[src/rtl/hazard_stall_ctrl.sv]
// Hazard/stall controller: load-use and ID-branch operand hazards, MDU occupancy
// hold FSM for the EX stage, and a saturating stall-cycle performance counter.
module hazard_stall_ctrl #(
    parameter int unsigned MDU_LAT = 8,
    parameter int unsigned CNT_W   = 16
) (
    input  logic             clk,
    input  logic             rst,
    input  logic [4:0]       id_rs,
    input  logic [4:0]       id_rt,
    input  logic             id_use_rs,
    input  logic             id_use_rt,
    input  logic             id_branch,
    input  logic [4:0]       ex_writeaddr,
    input  logic             ex_regwrite,
    input  logic             ex_memread,
    input  logic [4:0]       mem_writeaddr,
    input  logic             mem_memread,
    input  logic             ex_mdu_start,
    output logic             stall,
    output logic             pc_hold,
    output logic             ifid_hold,
    output logic             idex_hold,
    output logic             exmem_bubble,
    output logic             mdu_busy,
    output logic [CNT_W-1:0] stall_cycles
);

    typedef enum logic {
        IDLE,
        BUSY
    } state_t;

    // First hold cycle happens in IDLE, so BUSY counts down the remaining MDU_LAT-2.
    localparam logic [7:0] CNT_LOAD = (MDU_LAT > 1) ? 8'(MDU_LAT - 2) : 8'd0;

    state_t           state;
    state_t           state_next;
    logic [7:0]       cnt;
    logic [7:0]       cnt_next;
    logic             mdu_hold;
    logic [CNT_W-1:0] stall_cnt;

    logic ex_rs_hit;
    logic ex_rt_hit;
    logic mem_rs_hit;
    logic mem_rt_hit;
    logic ex_hit;
    logic mem_hit;
    logic load_use;
    logic br_haz;

    assign ex_rs_hit  = id_use_rs && (id_rs == ex_writeaddr)  && (ex_writeaddr  != 5'd0);
    assign ex_rt_hit  = id_use_rt && (id_rt == ex_writeaddr)  && (ex_writeaddr  != 5'd0);
    assign mem_rs_hit = id_use_rs && (id_rs == mem_writeaddr) && (mem_writeaddr != 5'd0);
    assign mem_rt_hit = id_use_rt && (id_rt == mem_writeaddr) && (mem_writeaddr != 5'd0);
    assign ex_hit     = ex_rs_hit || ex_rt_hit;
    assign mem_hit    = mem_rs_hit || mem_rt_hit;

    assign load_use = ex_memread && ex_hit;
    assign br_haz   = id_branch && ((ex_regwrite && ex_hit) || (mem_memread && mem_hit));

    always_ff @(posedge clk) begin
        if (rst) begin
            state <= IDLE;
            cnt   <= '0;
        end else begin
            state <= state_next;
            cnt   <= cnt_next;
        end
    end

    always_comb begin
        state_next = state;
        cnt_next   = cnt;
        mdu_hold   = 1'b0;
        case (state)
            IDLE: begin
                if (ex_mdu_start && (MDU_LAT > 1)) begin
                    mdu_hold   = 1'b1;
                    cnt_next   = CNT_LOAD;
                    state_next = BUSY;
                end
            end
            BUSY: begin
                // Release cycle ignores ex_mdu_start even though the op is still in EX.
                if (cnt != 8'd0) begin
                    mdu_hold = 1'b1;
                    cnt_next = cnt - 8'd1;
                end else begin
                    state_next = IDLE;
                end
            end
            default: state_next = IDLE;
        endcase
    end

    always_comb begin
        stall        = 1'b0;
        pc_hold      = 1'b0;
        ifid_hold    = 1'b0;
        idex_hold    = 1'b0;
        exmem_bubble = 1'b0;
        mdu_busy     = 1'b0;
        stall_cycles = '0;
        if (!rst) begin
            mdu_busy     = (state == BUSY);
            stall_cycles = stall_cnt;
            if (mdu_hold) begin
                pc_hold      = 1'b1;
                ifid_hold    = 1'b1;
                idex_hold    = 1'b1;
                exmem_bubble = 1'b1;
            end else if (load_use || br_haz) begin
                stall     = 1'b1;
                pc_hold   = 1'b1;
                ifid_hold = 1'b1;
            end
        end
    end

    always_ff @(posedge clk) begin
        if (rst) begin
            stall_cnt <= '0;
        end else if (pc_hold && (stall_cnt != '1)) begin
            stall_cnt <= stall_cnt + 1'b1;
        end
    end

endmodule

[config.mk]
export PLATFORM = ihp-sg13g2
export DESIGN_NAME = hazard_stall_ctrl
export DESIGN_NICKNAME = d
export VERILOG_FILES = /design/src/rtl/hazard_stall_ctrl.sv
export SDC_FILE = /design/constraint.sdc
export NUM_CORES = 1
export LEC_CHECK = 0
export ABC_AREA = 1
export BUFFER_PORTS_ARGS = -buffer_cell sg13g2_buf_2
export CORE_ASPECT_RATIO = 1.25
export CORE_MARGIN = 22
export CORE_UTILIZATION = 55
export DETAILED_ROUTE_END_ITERATION = 10
export PLACE_DENSITY = 0.79
export SLEW_MARGIN = 25
export SYNTH_ARGS = -nofsm -noshare
export SYNTH_HDL_FRONTEND = slang
export SYNTH_SLANG_ARGS = --single-unit
[constraint.sdc]
create_clock -name clk -period 3.5 [get_ports clk]
set_input_delay 0.7 -clock clk [delete_from_list [all_inputs] [get_ports clk]]
set_output_delay 0.7 -clock clk [all_outputs]
set_load 0.1 [all_outputs]
Word level (Yosys, flattened, before mapping)
Cells that the tools add are included.
W data, S select, Z words.
Operators by class
  mux-type cells: 15
  reductions and logical operators: 21
  $add $sub $neg: 2
  bitwise operators: 1
  equal/unequal tests: 7
Operator list (count)
  $eq A5 B5 Y1: 4
  $add A16 B1 Y16 const B: 1
  $mux W16: 1
  $mux W8: 2
  $ne A16 B16 Y1 const B: 1
  $pmux W8 S2: 1
  $logic_and A1 B1 Y1: 13
  $mux W1: 10
  $reduce_bool A5 Y1: 2
  $reduce_bool A8 Y1: 1
  $sub A8 B1 Y8 const B: 1
  $logic_or A1 B1 Y1: 4
  $ne A2 B1 Y1 const B: 1
  $ne A2 B2 Y1 const B: 1
  $pmux W1 S2: 1
  $reduce_and A2 Y1: 1
  $not A1 Y1: 1
Storage, ports and cells
  word-level logic and storage cells: 49
  output and inout bits: 22
  register bits after elaboration: 25
  bits of input ports: 29

Depth between registers and ports, before layout
Gate-level depths: netlist of the first run.
  word-level depth: 12
  mapped depth: 15
  gate-level depth less buffers: 14

Least setup slack after synthesis of the first run
Ideal clock, no wire load.
  kind: input to output
  start: input ex_mdu_start
  end: output pc_hold
  data required time: 2.800 ns
  slack: 0.617 ns
  arrival time: 2.183 ns
  path buffers: 3
  stages on the path: 8
  path through: inv_1 -> nand2_1 -> nand2_2 -> nor2_2 -> nand2b_1 -> buf_4 -> buf_2 -> buf_1
On the way
  word-level cells in the longest chain between the ends: 4
RTL lines
  start, declared: RTL line 19  | input logic ex_mdu_start,
  $mux W1: RTL line 79  | if (ex_mdu_start && (MDU_LAT > 1)) begin
  $pmux W1 S2: RTL line 77  | case (state)
  $mux W1 (2 in series)
  end, declared: RTL line 21  | output logic pc_hold,
Every way passes these cells.

Worst setup path after layout of the first run
  start: input id_rt[1]
  end: output ifid_hold
On the way
  word-level cells in the longest chain between the ends: 11
  elaborated cells on any way between the ends: 17
  those cells by class: eq/ne: 2; mux: 3; reduce/logical: 12
RTL lines
  start, declared: RTL line 10  | input logic [4:0] id_rt,
  $eq A5 B5 Y1 (on tied branches): RTL line 54, 56
  $logic_and A1 B1 Y1 (on tied branches) (2 in series): RTL line 54, 56
  $logic_or A1 B1 Y1 (on tied branches): RTL line 57, 58
  $logic_and A1 B1 Y1: RTL line 61  | assign br_haz = id_branch && ((ex_regwrite && ex_hit) || (mem_memread && mem_hit));
  $logic_or A1 B1 Y1: RTL line 61
  $logic_and A1 B1 Y1: RTL line 61
  $logic_or A1 B1 Y1 *: RTL line 114  | end else if (load_use || br_haz) begin
  $mux W1 *: RTL line 114
  $mux W1 *: RTL line 109  | if (mdu_hold) begin
  $mux W1 *: RTL line 106  | if (!rst) begin
  end, declared: RTL line 22  | output logic ifid_hold,
Every way passes the cells marked *; elsewhere a longest branch is shown, timed or not.

==> impl_metrics.csv, run 1 <==
group,metric,value,unit
final_layout,final_common_cell,"buf_2",
final_layout,layout_common_cells,"50 x buf_2, 40 x nand2_1, 38 x nor2_1, 37 x inv_1",
logic_synthesis,synth_area_leaders,"dfrbpq_1 35%, nand2_1 8.4%, nor2_1 8.0%",
detailed_routing,via_count,1775,
clocking,root_buffer,"buf_4",
sta,period_share,68.79,%
detailed_routing,drt_iter0_drc,104,
clocking,clk_pin_slew_worst_paths,50,ps
sta,hold_viol,0,
setup_path,cp.depth,12,
clocking,cts-buffers-inserted,5,
global_routing,grt_pass1_vias,1791,
floorplanning,dieHeight,132.8,um
clocking,cts_tree,"built",
setup_path,cp_slowest_cell,"buf_2",
place,hpwl,5.702,mm
global_routing,antenna_found_initial,0,
run,maxCapViolations,0,
place,place_congestion,0.5103,
final_layout,syn_to_final_growth,18.89,%
global_routing,grt_usage,6.561,%
pwr,comb_power_share,20.0,%
setup_path,r2r_slack,1340,ps
sta,drv_slew,0,
setup_path,crit_chain,"buf_2, inv_1, nand2_1, nand2_1, nor2_1, nand3_1, nand2_1, nand2_1, nand2_1, nand2_1, nand2b_1, buf_2",
global_routing,grt_pass1_wl,11.04,mm
clocking,cts_resized,0,
detailed_routing,drt_drc_violations_left,0,
logic_synthesis,synth_cells,273,
detailed_routing,wl,6.843,mm
pwr,p_sw_share,24.84,%
logic_synthesis,yosys.area.top_type,"dfrbpq_1",
global_routing,grt_max_degree,9,
pwr,p_clk_share,18.6,%
logic_synthesis,synth.avg_cell_area,12.70,sq um
sta,final-setup-viol-count,0,
floorplanning,taps,0,
floorplanning,initial_core_util,56.52,%
place,dp.cells,344,
logic_synthesis,synth_cell_types,27,
setup_path,cp-startpoint,"id_rt[1]",
detailed_routing,wl_per_cell,19.44,um
floorplanning,die_w,115.0,um
clocking,clkSinkCount,25,
pwr,seqPwrFrac,61.4,%
setup_path,path_class,"in -> out",
setup_path,r2r_cells,10,
logic_synthesis,yosys.area.top_type_share,35.32,%
clocking,cts_max_level,2,
detailed_routing,ant_nets,0,
outcome,outcome,"finished, final reports clean",
setup_path,cp_top_family,"simple AND/OR/NAND/NOR gates",
setup_path,startpoint_type,"primary input",
clocking,post-cts-setup-buffers,0,
pwr,power,0.6631,mW
setup_path,crit_required,2800,ps
clocking,clock_latency,200,ps
setup_path,path_max_fanout,7,
pwr,switchingPower,0.1647,mW
setup_path,end_kind,"primary output",
setup_path,arrival,1710,ps
setup_path,crit_buf_inv,3,
sta,worstMarginPinSlew,436.5,ps
pwr,power_density,160.8,nW/um^2
floorplanning,die_area,15270,sq um
final_layout,fin_cells,352,
min_path,hold_path_class,"reg -> reg",
floorplanning,num_io_pins,51,
min_path,hp-start,"cnt[7]",
place,io_buffers,50,
setup_path,crit_path_frequent_cell,"nand2_1",
final_layout,nNetsFinal,380,
clocking,cts.hold.buffers_added,0,
sta,setup_tns,0,ps
pwr,leakagePower,139.1,nW
pwr,internal_power,0.4982,mW
clocking,cts_buffer_depth,2,
pwr,peakVddDrop,1.266,mV
logic_synthesis,ys.warnings.count,1,
detailed_routing,viasPerCell,5.043,
logic_synthesis,ys_seq_elements,25,
logic_synthesis,yosysSeqAreaShare,35.32,%
floorplanning,coreArea,6134,sq um
sta,max_freq,415.3,MHz
final_layout,drive_above_1_share,24.15,%
min_path,hold_depth,2,
final_layout,diodes,0,
setup_path,reg2reg_from,"stall_cnt[1]",
sta,grt_setup_unrepaired,"no",
global_routing,grt_overflow,0,
detailed_routing,firstDrtPassIters,4,
logic_synthesis,synth_area,3467,sq um
sta,drv_fanout,0,
sta,final.min_clock_period,2408,ps
sta,maxSlewHeadroom,82.59,%
floorplanning,fp-row-count,23,
sta,fin_skew,4.001,ps
setup_path,critPathMaxStageDelay,260,ps
[power groups by stage]
stage | sequential (mW) | clock [mW] | combinational, mW
after detailed placement | 0.413 | 0 | 0.132
after floorplan | 0.411 | 0 | 0.102
final | 0.407 | 0.123 | 0.133
after CTS | 0.407 | 0.127 | 0.133
after global routing | 0.407 | 0.137 | 0.146
after global placement | 0.413 | 0 | 0.130
[through the flow]
stage	utilization, %	cell area (sq um)	setup slack, ps	hold slack, ps
after global placement	65.75	4033	1112	281.1
final	67.20	4122	1092	304.4
after floorplan	-	3642	617.0	268.1
after detailed placement	65.75	4033	1079	291.6
after global routing	67.20	4122	901.8	329.0
after CTS	67.20	4122	1075	306.4
[kinds of logic (layout without fill, tap and decap cells)]
family                 Yosys count  in the layout  synth area share (%)
AND/OR/NAND/NOR                149            149                 36.79
buffers and inverters           46            101                 9.001
AO/OA/AOI/OAI                   32             32                 10.31
flip-flops                      25             25                 35.32
XOR/XNOR                        20             20                 8.373
other                            1             25                0.2093
[cells in the mapped netlist]
master	instances
xor2_1	13
inv_1	34
nor3_2	3
xnor2_1	7
a21o_1	3
a21oi_2	10
nand4_1	3
buf_1	7
buf_8	1
and2_1	2
nor2_2	5
a22oi_1	1
nor4_1	2
nand2b_1	4
buf_4	3
dfrbpq_1	25
buf_2	1
nor2_1	38
nand3_1	24
a21oi_1	10
o21ai_1	8
nand2b_2	1
nor2b_1	6
nand2_1	40
nand2_2	11
tiehi	1
nor3_1	10
[area by class of cell]
class                           instances  area, sq um
Sequential cell                        25         1225
Multi-Input combinational cell        201         1923
Inverter                               34        185.1
Clock buffer                            5        72.58
Tie cell                               25        181.4
Fill cell                             349         2012
Timing Repair Buffer                   59        518.9
Clock inverter                          3        16.33
[worst register-to-register path, delay by kind of cell, from the launching register on]
| kind | cells | stage delay, ps |
|---|---|---|
| simple gates | 9 | 1590 |
| buf+inv | 1 | 240 |
| flops | 1 | 230 |
[flip-flops by register name (all words and copies together), names as in the netlist]
signal and count:
state 1, stall_cnt 16, cnt 8
[per-layer routing]
| metal | vias to the layer above | wire [um] | global-route usage, % |
|---|---|---|---|
| Metal3 | 21 | 2610 | 8.619 |
| Metal4 | 0 | 109 | 0 |
| Metal1 | 1015 | - | - |
| Metal5 | - | 0 | 0 |
| Metal2 | 739 | 4124 | 18.74 |
[worst paths after layout]
check,end
worst min register to register,cnt[7]
worst max register to register,stall_cnt[1]
worst max-delay path,ifid_hold
worst min-delay path,cnt[7]
Power figures use the tool's default switching activity.
==> run 2, diff against run 1 <==
Settings changed: ABC_AREA 1 to 0, CORE_UTILIZATION 55 to 49, PLACE_DENSITY 0.79 to 0.76.
Clock period 3.5 ns to 2.2 ns, I/O delays scaled along.
==> run 2 against run 1 <==
Non-clock buffer count rose by 2. Worst hold slack improved by 9.6 ps. Setup slack got worse by 950 ps. Wire length fell by 7.7%. Final cell count fell by 18%. Flip-flop and latch count did not move. Sequential share of layout area rose by 2.0 points. Total power rose by 64%. Register-to-register slack got worse by 970 ps. Core utilization fell by 4.7 points. Synthesized area fell by 10%. Die area rose by 0.47%. Critical endpoint is now pc_hold. Highest routed layer unchanged.
==> impl_metrics.csv, run 2 <==
group,metric,value,unit
run,maxCapViolations,0,
global_routing,grt_pass1_wl,10.25,mm
clocking,cts_resized,0,
final_layout,fin_cells,288,
detailed_routing,drt_iter0_drc,58,
detailed_routing,firstDrtPassIters,4,
detailed_routing,via_count,1614,
sta,maxSlewHeadroom,89.68,%
sta,max_freq,486.9,MHz
floorplanning,num_io_pins,51,
place,post_dp_cell_area,3772,sq um
global_routing,grt_overflow,0,
final_layout,layout_common_cells,"48 x buf_2, 26 x nor2_1, 25 x dfrbpq_1, 25 x tiehi, 16 x xor2_1",
min_path,hold_path_class,"reg -> reg",
final_layout,finalInstanceArea,3861,sq um
setup_path,arrival,1610,ps
logic_synthesis,yosys.area.top_type,"dfrbpq_1",
final_layout,largestRegisters,"stall_cnt: 16 flops, cnt: 8 flops, state: 1 flops",
logic_synthesis,synth_area_leaders,"dfrbpq_1 39%, xor2_1 7.5%, nor2_1 6.5%",
clocking,cts_max_level,2,
floorplanning,die_w,115.3,um
min_path,hp-start,"cnt[6]",
setup_path,end_kind,"primary output",
sta,grt_setup_unrepaired,"no",
detailed_routing,drt_drc_violations_left,0,
detailed_routing,wirelength_metal2,3.779,mm
final_layout,syn_to_final_growth,24.08,%
place,dp.cells,280,
global_routing,grt_max_degree,9,
setup_path,path_class,"in -> out",
detailed_routing,route.metal3.wl,2.357,mm
sta,final-setup-viol-count,0,
global_routing,grt_pass1_vias,1638,
logic_synthesis,synth-main-ff-cell,"dfrbpq_1",
final_layout,drive_above_1_share,21.18,%
clocking,cts-buffers-inserted,5,
pwr,leakagePower,161.9,nW
floorplanning,dieHeight,133.1,um
sta,period_share,93.35,%
floorplanning,fp-row-count,23,
setup_path,reg2reg_to,"stall_cnt[4]",
place,place_congestion,0.5354,
pwr,power_density,281.6,nW/um^2
outcome,outcome,"finished, final reports clean",
setup_path,r2r_slack,370,ps
clocking,clk_pin_slew_worst_paths,50,ps
final_layout,largest_reg_flops,16,
sta,setup_ws,146.3,ps
setup_path,cp_slowest_cell,"nor4_1",
sta,drv_slew,0,
logic_synthesis,ys.warnings.count,1,
sta,hold_viol,0,
clocking,cts_buffer_depth,2,
sta,final.min_clock_period,2054,ps
global_routing,antenna_found_initial,0,
setup_path,reg2reg_from,"cnt[0]",
logic_synthesis,yosysMostFrequentCell,"nor2_1",
logic_synthesis,ys_seq_elements,25,
setup_path,startpoint_type,"primary input",
setup_path,critPathMaxStageDelay,250,ps
final_layout,n_fill_cell,346,
setup_path,r2r_cells,9,
place,io_buffers,50,
sta,fin_skew,4.208,ps
detailed_routing,wl_per_cell,21.93,um
clocking,cts.hold.buffers_added,0,
setup_path,crit_required,1760,ps
pwr,peakVddDrop,1.609,mV
sta,holdWs,314.0,ps
logic_synthesis,ys_top_cells_by_count,"28 x nor2_1, 25 x dfrbpq_1, 16 x xor2_1",
final_layout,final_core_util,62.51,%
clocking,cts_tree,"built",
logic_synthesis,synth.avg_cell_area,15.03,sq um
setup_path,path_max_fanout,3,
floorplanning,initial_core_util,50.38,%
floorplanning,taps,0,
pwr,power,1.087,mW
logic_synthesis,yosysSeqAreaShare,39.36,%
min_path,holdPathEnd,"cnt[6]",
logic_synthesis,synth_area,3112,sq um
detailed_routing,ant_nets,0,
place,hpwl,5.295,mm
logic_synthesis,yosys.area.top_type_share,39.36,%
final_layout,regMostFlops,"stall_cnt",
detailed_routing,wl,6.316,mm
clocking,clock_latency,190,ps
place,dpl_worst_slack,131.4,ps
global_routing,grt_usage,6.000,%
sta,setup_tns,0,ps
sta,drv_fanout,0,
logic_synthesis,synth_cells,207,
detailed_routing,wl_metal4,179,um
clocking,clkSinkCount,25,
final_layout,diodes,0,
final_layout,multi_input_area,1695,sq um
setup_path,crit_chain,"buf_2, xor2_1, nor4_1, nand3_1, a221oi_1, nor3_2, nor2_2, buf_16",
logic_synthesis,synth_cell_types,31,
final_layout,final_common_cell,"buf_2",
detailed_routing,viasPerCell,5.604,
final_layout,seqCellArea,1225,sq um
sta,worstMarginPinSlew,258.8,ps
floorplanning,coreArea,6176,sq um
min_path,hold_depth,2,
final_layout,nNetsFinal,316,
clocking,root_buffer,"buf_4",
clocking,post-cts-setup-buffers,0,
floorplanning,die_area,15340,sq um
run 2: cell families (layout without fill, tap and decap cells):
group	after synthesis	count (layout)	synth area share, %
mux	10	10	5.831
xor+xnor	20	20	9.329
simple gates	93	93	28.22
other cells	1	25	0.2332
flops	25	25	39.36
compound gates	34	34	10.85
buf+inv	24	81	6.181
run 2: worst max path at each step:
stage	cells after the start	endpoint	start	slack (ps)
3_5_place_dp	10	stall_cnt[13]	mem_writeaddr[3]	130
5_1_grt	7	stall	cnt[0]	70
6_report	8	pc_hold	mem_writeaddr[3]	150
3_3_place_gp	8	stall	ex_writeaddr[4]	190
2_1_floorplan	8	pc_hold	id_rt[1]	-200
4_1_cts	8	pc_hold	mem_writeaddr[3]	140
run 2: area by class of cell:
cell class / instances / area share, %
Sequential cell: 25 / 31.72
Tie cell: 25 / 4.699
Clock inverter: 3 / 0.4229
Multi-Input combinational cell: 157 / 43.89
Clock buffer: 5 / 1.880
Timing Repair Buffer: 61 / 15.70
Inverter: 12 / 1.692
run 2: power by group:
group / internal, mW / total (mW) / switching (mW)
Clock: 0.0881 / 0.187 / 0.0984
Combinational: 0.0937 / 0.240 / 0.146
Sequential: 0.644 / 0.660 / 0.0163
run 2: critical path: cells and delay by family:
kind / cells / cell delay, ps
AO/OA/AOI/OAI: 1 / 220
buffers and inverters: 2 / 220
AND/OR/NAND/NOR: 4 / 630
XOR/XNOR: 1 / 110
run 2: per-layer routing:
layer	share of wire [%]	GRT usage, %
Metal3	37	7.757
Metal4	2.8	0.2219
Metal2	60	17.53
Metal5	0	0
==> run 3, diff against run 2 <==
Settings changed: CELL_PAD_IN_SITES_DETAIL_PLACEMENT set to 1, CELL_PAD_IN_SITES_GLOBAL_PLACEMENT set to 2, CORE_UTILIZATION 49 to 30, PLACE_DENSITY 0.76 to 0.74.
==> run 3 against run 2 <==
Sequential power hardly changed. Final area hardly changed. Worst hold slack worse by 6.7 ps. Total power is 1.1% higher. Critical path type is now reg -> out. Largest cell class unchanged.
==> impl_metrics.csv, run 3 (synthesized netlist as in run 2, its figures left out) <==
group,metric,value,unit
clocking,clk_pin_slew_worst_paths,50,ps
pwr,switchingPower,0.2723,mW
sta,drv_slew,0,
min_path,hold_path_class,"reg -> reg",
setup_path,reg2reg_to,"stall_cnt[5]",
final_layout,largestRegisters,"stall_cnt: 16 flops, cnt: 8 flops, state: 1 flops",
detailed_routing,wl,6.781,mm
floorplanning,num_io_pins,51,
final_layout,drive_above_1_share,21.53,%
final_layout,syn_to_final_growth,24.14,%
clocking,cts_max_level,2,
detailed_routing,ant_nets,0,
global_routing,grt_pass1_vias,1658,
sta,fin_skew,5.727,ps
clocking,cts_resized,0,
final_layout,regMostFlops,"stall_cnt",
outcome,outcome,"finished, final reports clean",
sta,hold_viol,0,
floorplanning,coreArea,9945,sq um
floorplanning,dieHeight,157.9,um
final_layout,diodes,0,
detailed_routing,drt_drc_violations_left,0,
sta,max_freq,494.8,MHz
final_layout,nNetsFinal,316,
final_layout,largest_reg_flops,16,
floorplanning,die_w,135.1,um
pwr,power,1.099,mW
clocking,clock_latency,200,ps
final_layout,final_common_cell,"buf_2",
clocking,root_buffer,"buf_4",
setup_path,arrival,1580,ps
detailed_routing,via_count,1522,
sta,period_share,91.87,%
global_routing,grt_usage,4.526,%
place,io_buffers,50,
clocking,post-cts-setup-buffers,0,
min_path,holdPathEnd,"cnt[6]",
setup_path,path_max_fanout,6,
sta,holdWs,307.3,ps
place,place_congestion,0.4891,
global_routing,grt_max_degree,9,
pwr,internal_power,0.8263,mW
place,dpl_worst_slack,161.1,ps
floorplanning,die_area,21330,sq um
setup_path,reg2reg_from,"cnt[0]",
clocking,clkSinkCount,25,
run,maxCapViolations,0,
final_layout,n_fill_cell,746,
detailed_routing,viasPerCell,5.285,
final_layout,layout_common_cells,"49 x buf_2, 26 x nor2_1, 25 x dfrbpq_1, 25 x tiehi, 16 x xor2_1",
global_routing,antenna_found_initial,0,
detailed_routing,firstDrtPassIters,3,
sta,maxSlewHeadroom,89.86,%
pwr,leakagePower,369.3,nW
detailed_routing,drt_iter0_drc,58,
pwr,power_density,284.5,nW/um^2
place,hpwl,5.763,mm
sta,drv_fanout,0,
sta,final.min_clock_period,2021,ps
min_path,hp-start,"cnt[6]",
clocking,cts_tree,"built",
sta,setup_ws,179.0,ps
global_routing,grt_pass1_wl,10.68,mm
clocking,cts-buffers-inserted,5,
floorplanning,initial_core_util,31.29,%
sta,final-setup-viol-count,0,
setup_path,r2r_cells,9,
sta,grt_setup_unrepaired,"no",
pwr,peakVddDrop,2.136,mV
sta,worstMarginPinSlew,254.4,ps
clocking,cts.hold.buffers_added,0,
detailed_routing,wl_per_cell,23.55,um
global_routing,grt_overflow,0,
pwr,comb_power_share,22.2,%
setup_path,startpoint_type,"flop",
setup_path,path_class,"reg -> out",
pwr,seqPwrFrac,60.0,%
pwr,p_sw_share,24.78,%
setup_path,end_kind,"primary output",
clocking,cts_buffer_depth,2,
floorplanning,taps,0,
floorplanning,fp-row-count,29,
setup_path,r2r_slack,410,ps
pwr,p_clk_share,17.9,%
setup_path,crit_required,1760,ps
min_path,hold_depth,2,
run 3: cell types whose count changed in the layout (fill, tap and decap cells not counted):
| cell | delta |
|---|---|
| buf_1 | -1 |
| buf_2 | +1 |
run 3: power by group through the flow:
| stage | combinational [mW] | sequential, mW | clock (mW) |
|---|---|---|---|
| after floorplan | 0.185 | 0.663 | 0 |
| after global placement | 0.243 | 0.669 | 0 |
| after detailed placement | 0.245 | 0.669 | 0 |
| after CTS | 0.246 | 0.659 | 0.205 |
| after global routing | 0.266 | 0.661 | 0.219 |
| final | 0.244 | 0.659 | 0.196 |
run 3: cell type report:
cell class / instances / area (sq um) / area share [%]
multi-input cells: 157 / 1695 / 43.87
flip-flops and latches: 25 / 1225 / 31.71
repair buffers: 61 / 607.8 / 15.74
tie cells: 25 / 181.4 / 4.697
clock buffers: 5 / 72.58 / 1.879
inverters: 12 / 65.32 / 1.691
clock inverters: 3 / 16.33 / 0.4227
run 3: routing by layer:
layer   global-route usage [%]  wire length, um  vias up
Metal1                       -                -      871
Metal5                       0                0        -
Metal2                   12.91             4243      649
Metal3                   6.090             2528        2
Metal4                       0                9        0
run 3: worst max path at each step:
stage,from,end,depth (start not counted)
final,cnt[0],stall,7
after global routing,cnt[0],stall,7
after CTS,cnt[0],stall,7
after detailed placement,ex_writeaddr[1],ifid_hold,8
after global placement,ex_writeaddr[1],ifid_hold,8
after floorplan,id_rt[1],pc_hold,8
run 3: critical path: stages (launching register included):
cell and delay [ps]:
dfrbpq_1 220, or4_1 290, or4_1 230, nor2_2 80, a21o_1 200, o21ai_1 70, nor2_1 60, buf_2 220
run 3: through the flow:
step	util [%]	cells	area (sq um)	setup TNS, ps
after global routing	38.84	288	3863	0
final	38.84	288	3863	0
after CTS	38.84	288	3863	0
after global placement	37.95	280	3774	0
after detailed placement	37.95	280	3774	0
after floorplan	-	231	3293	-197.2
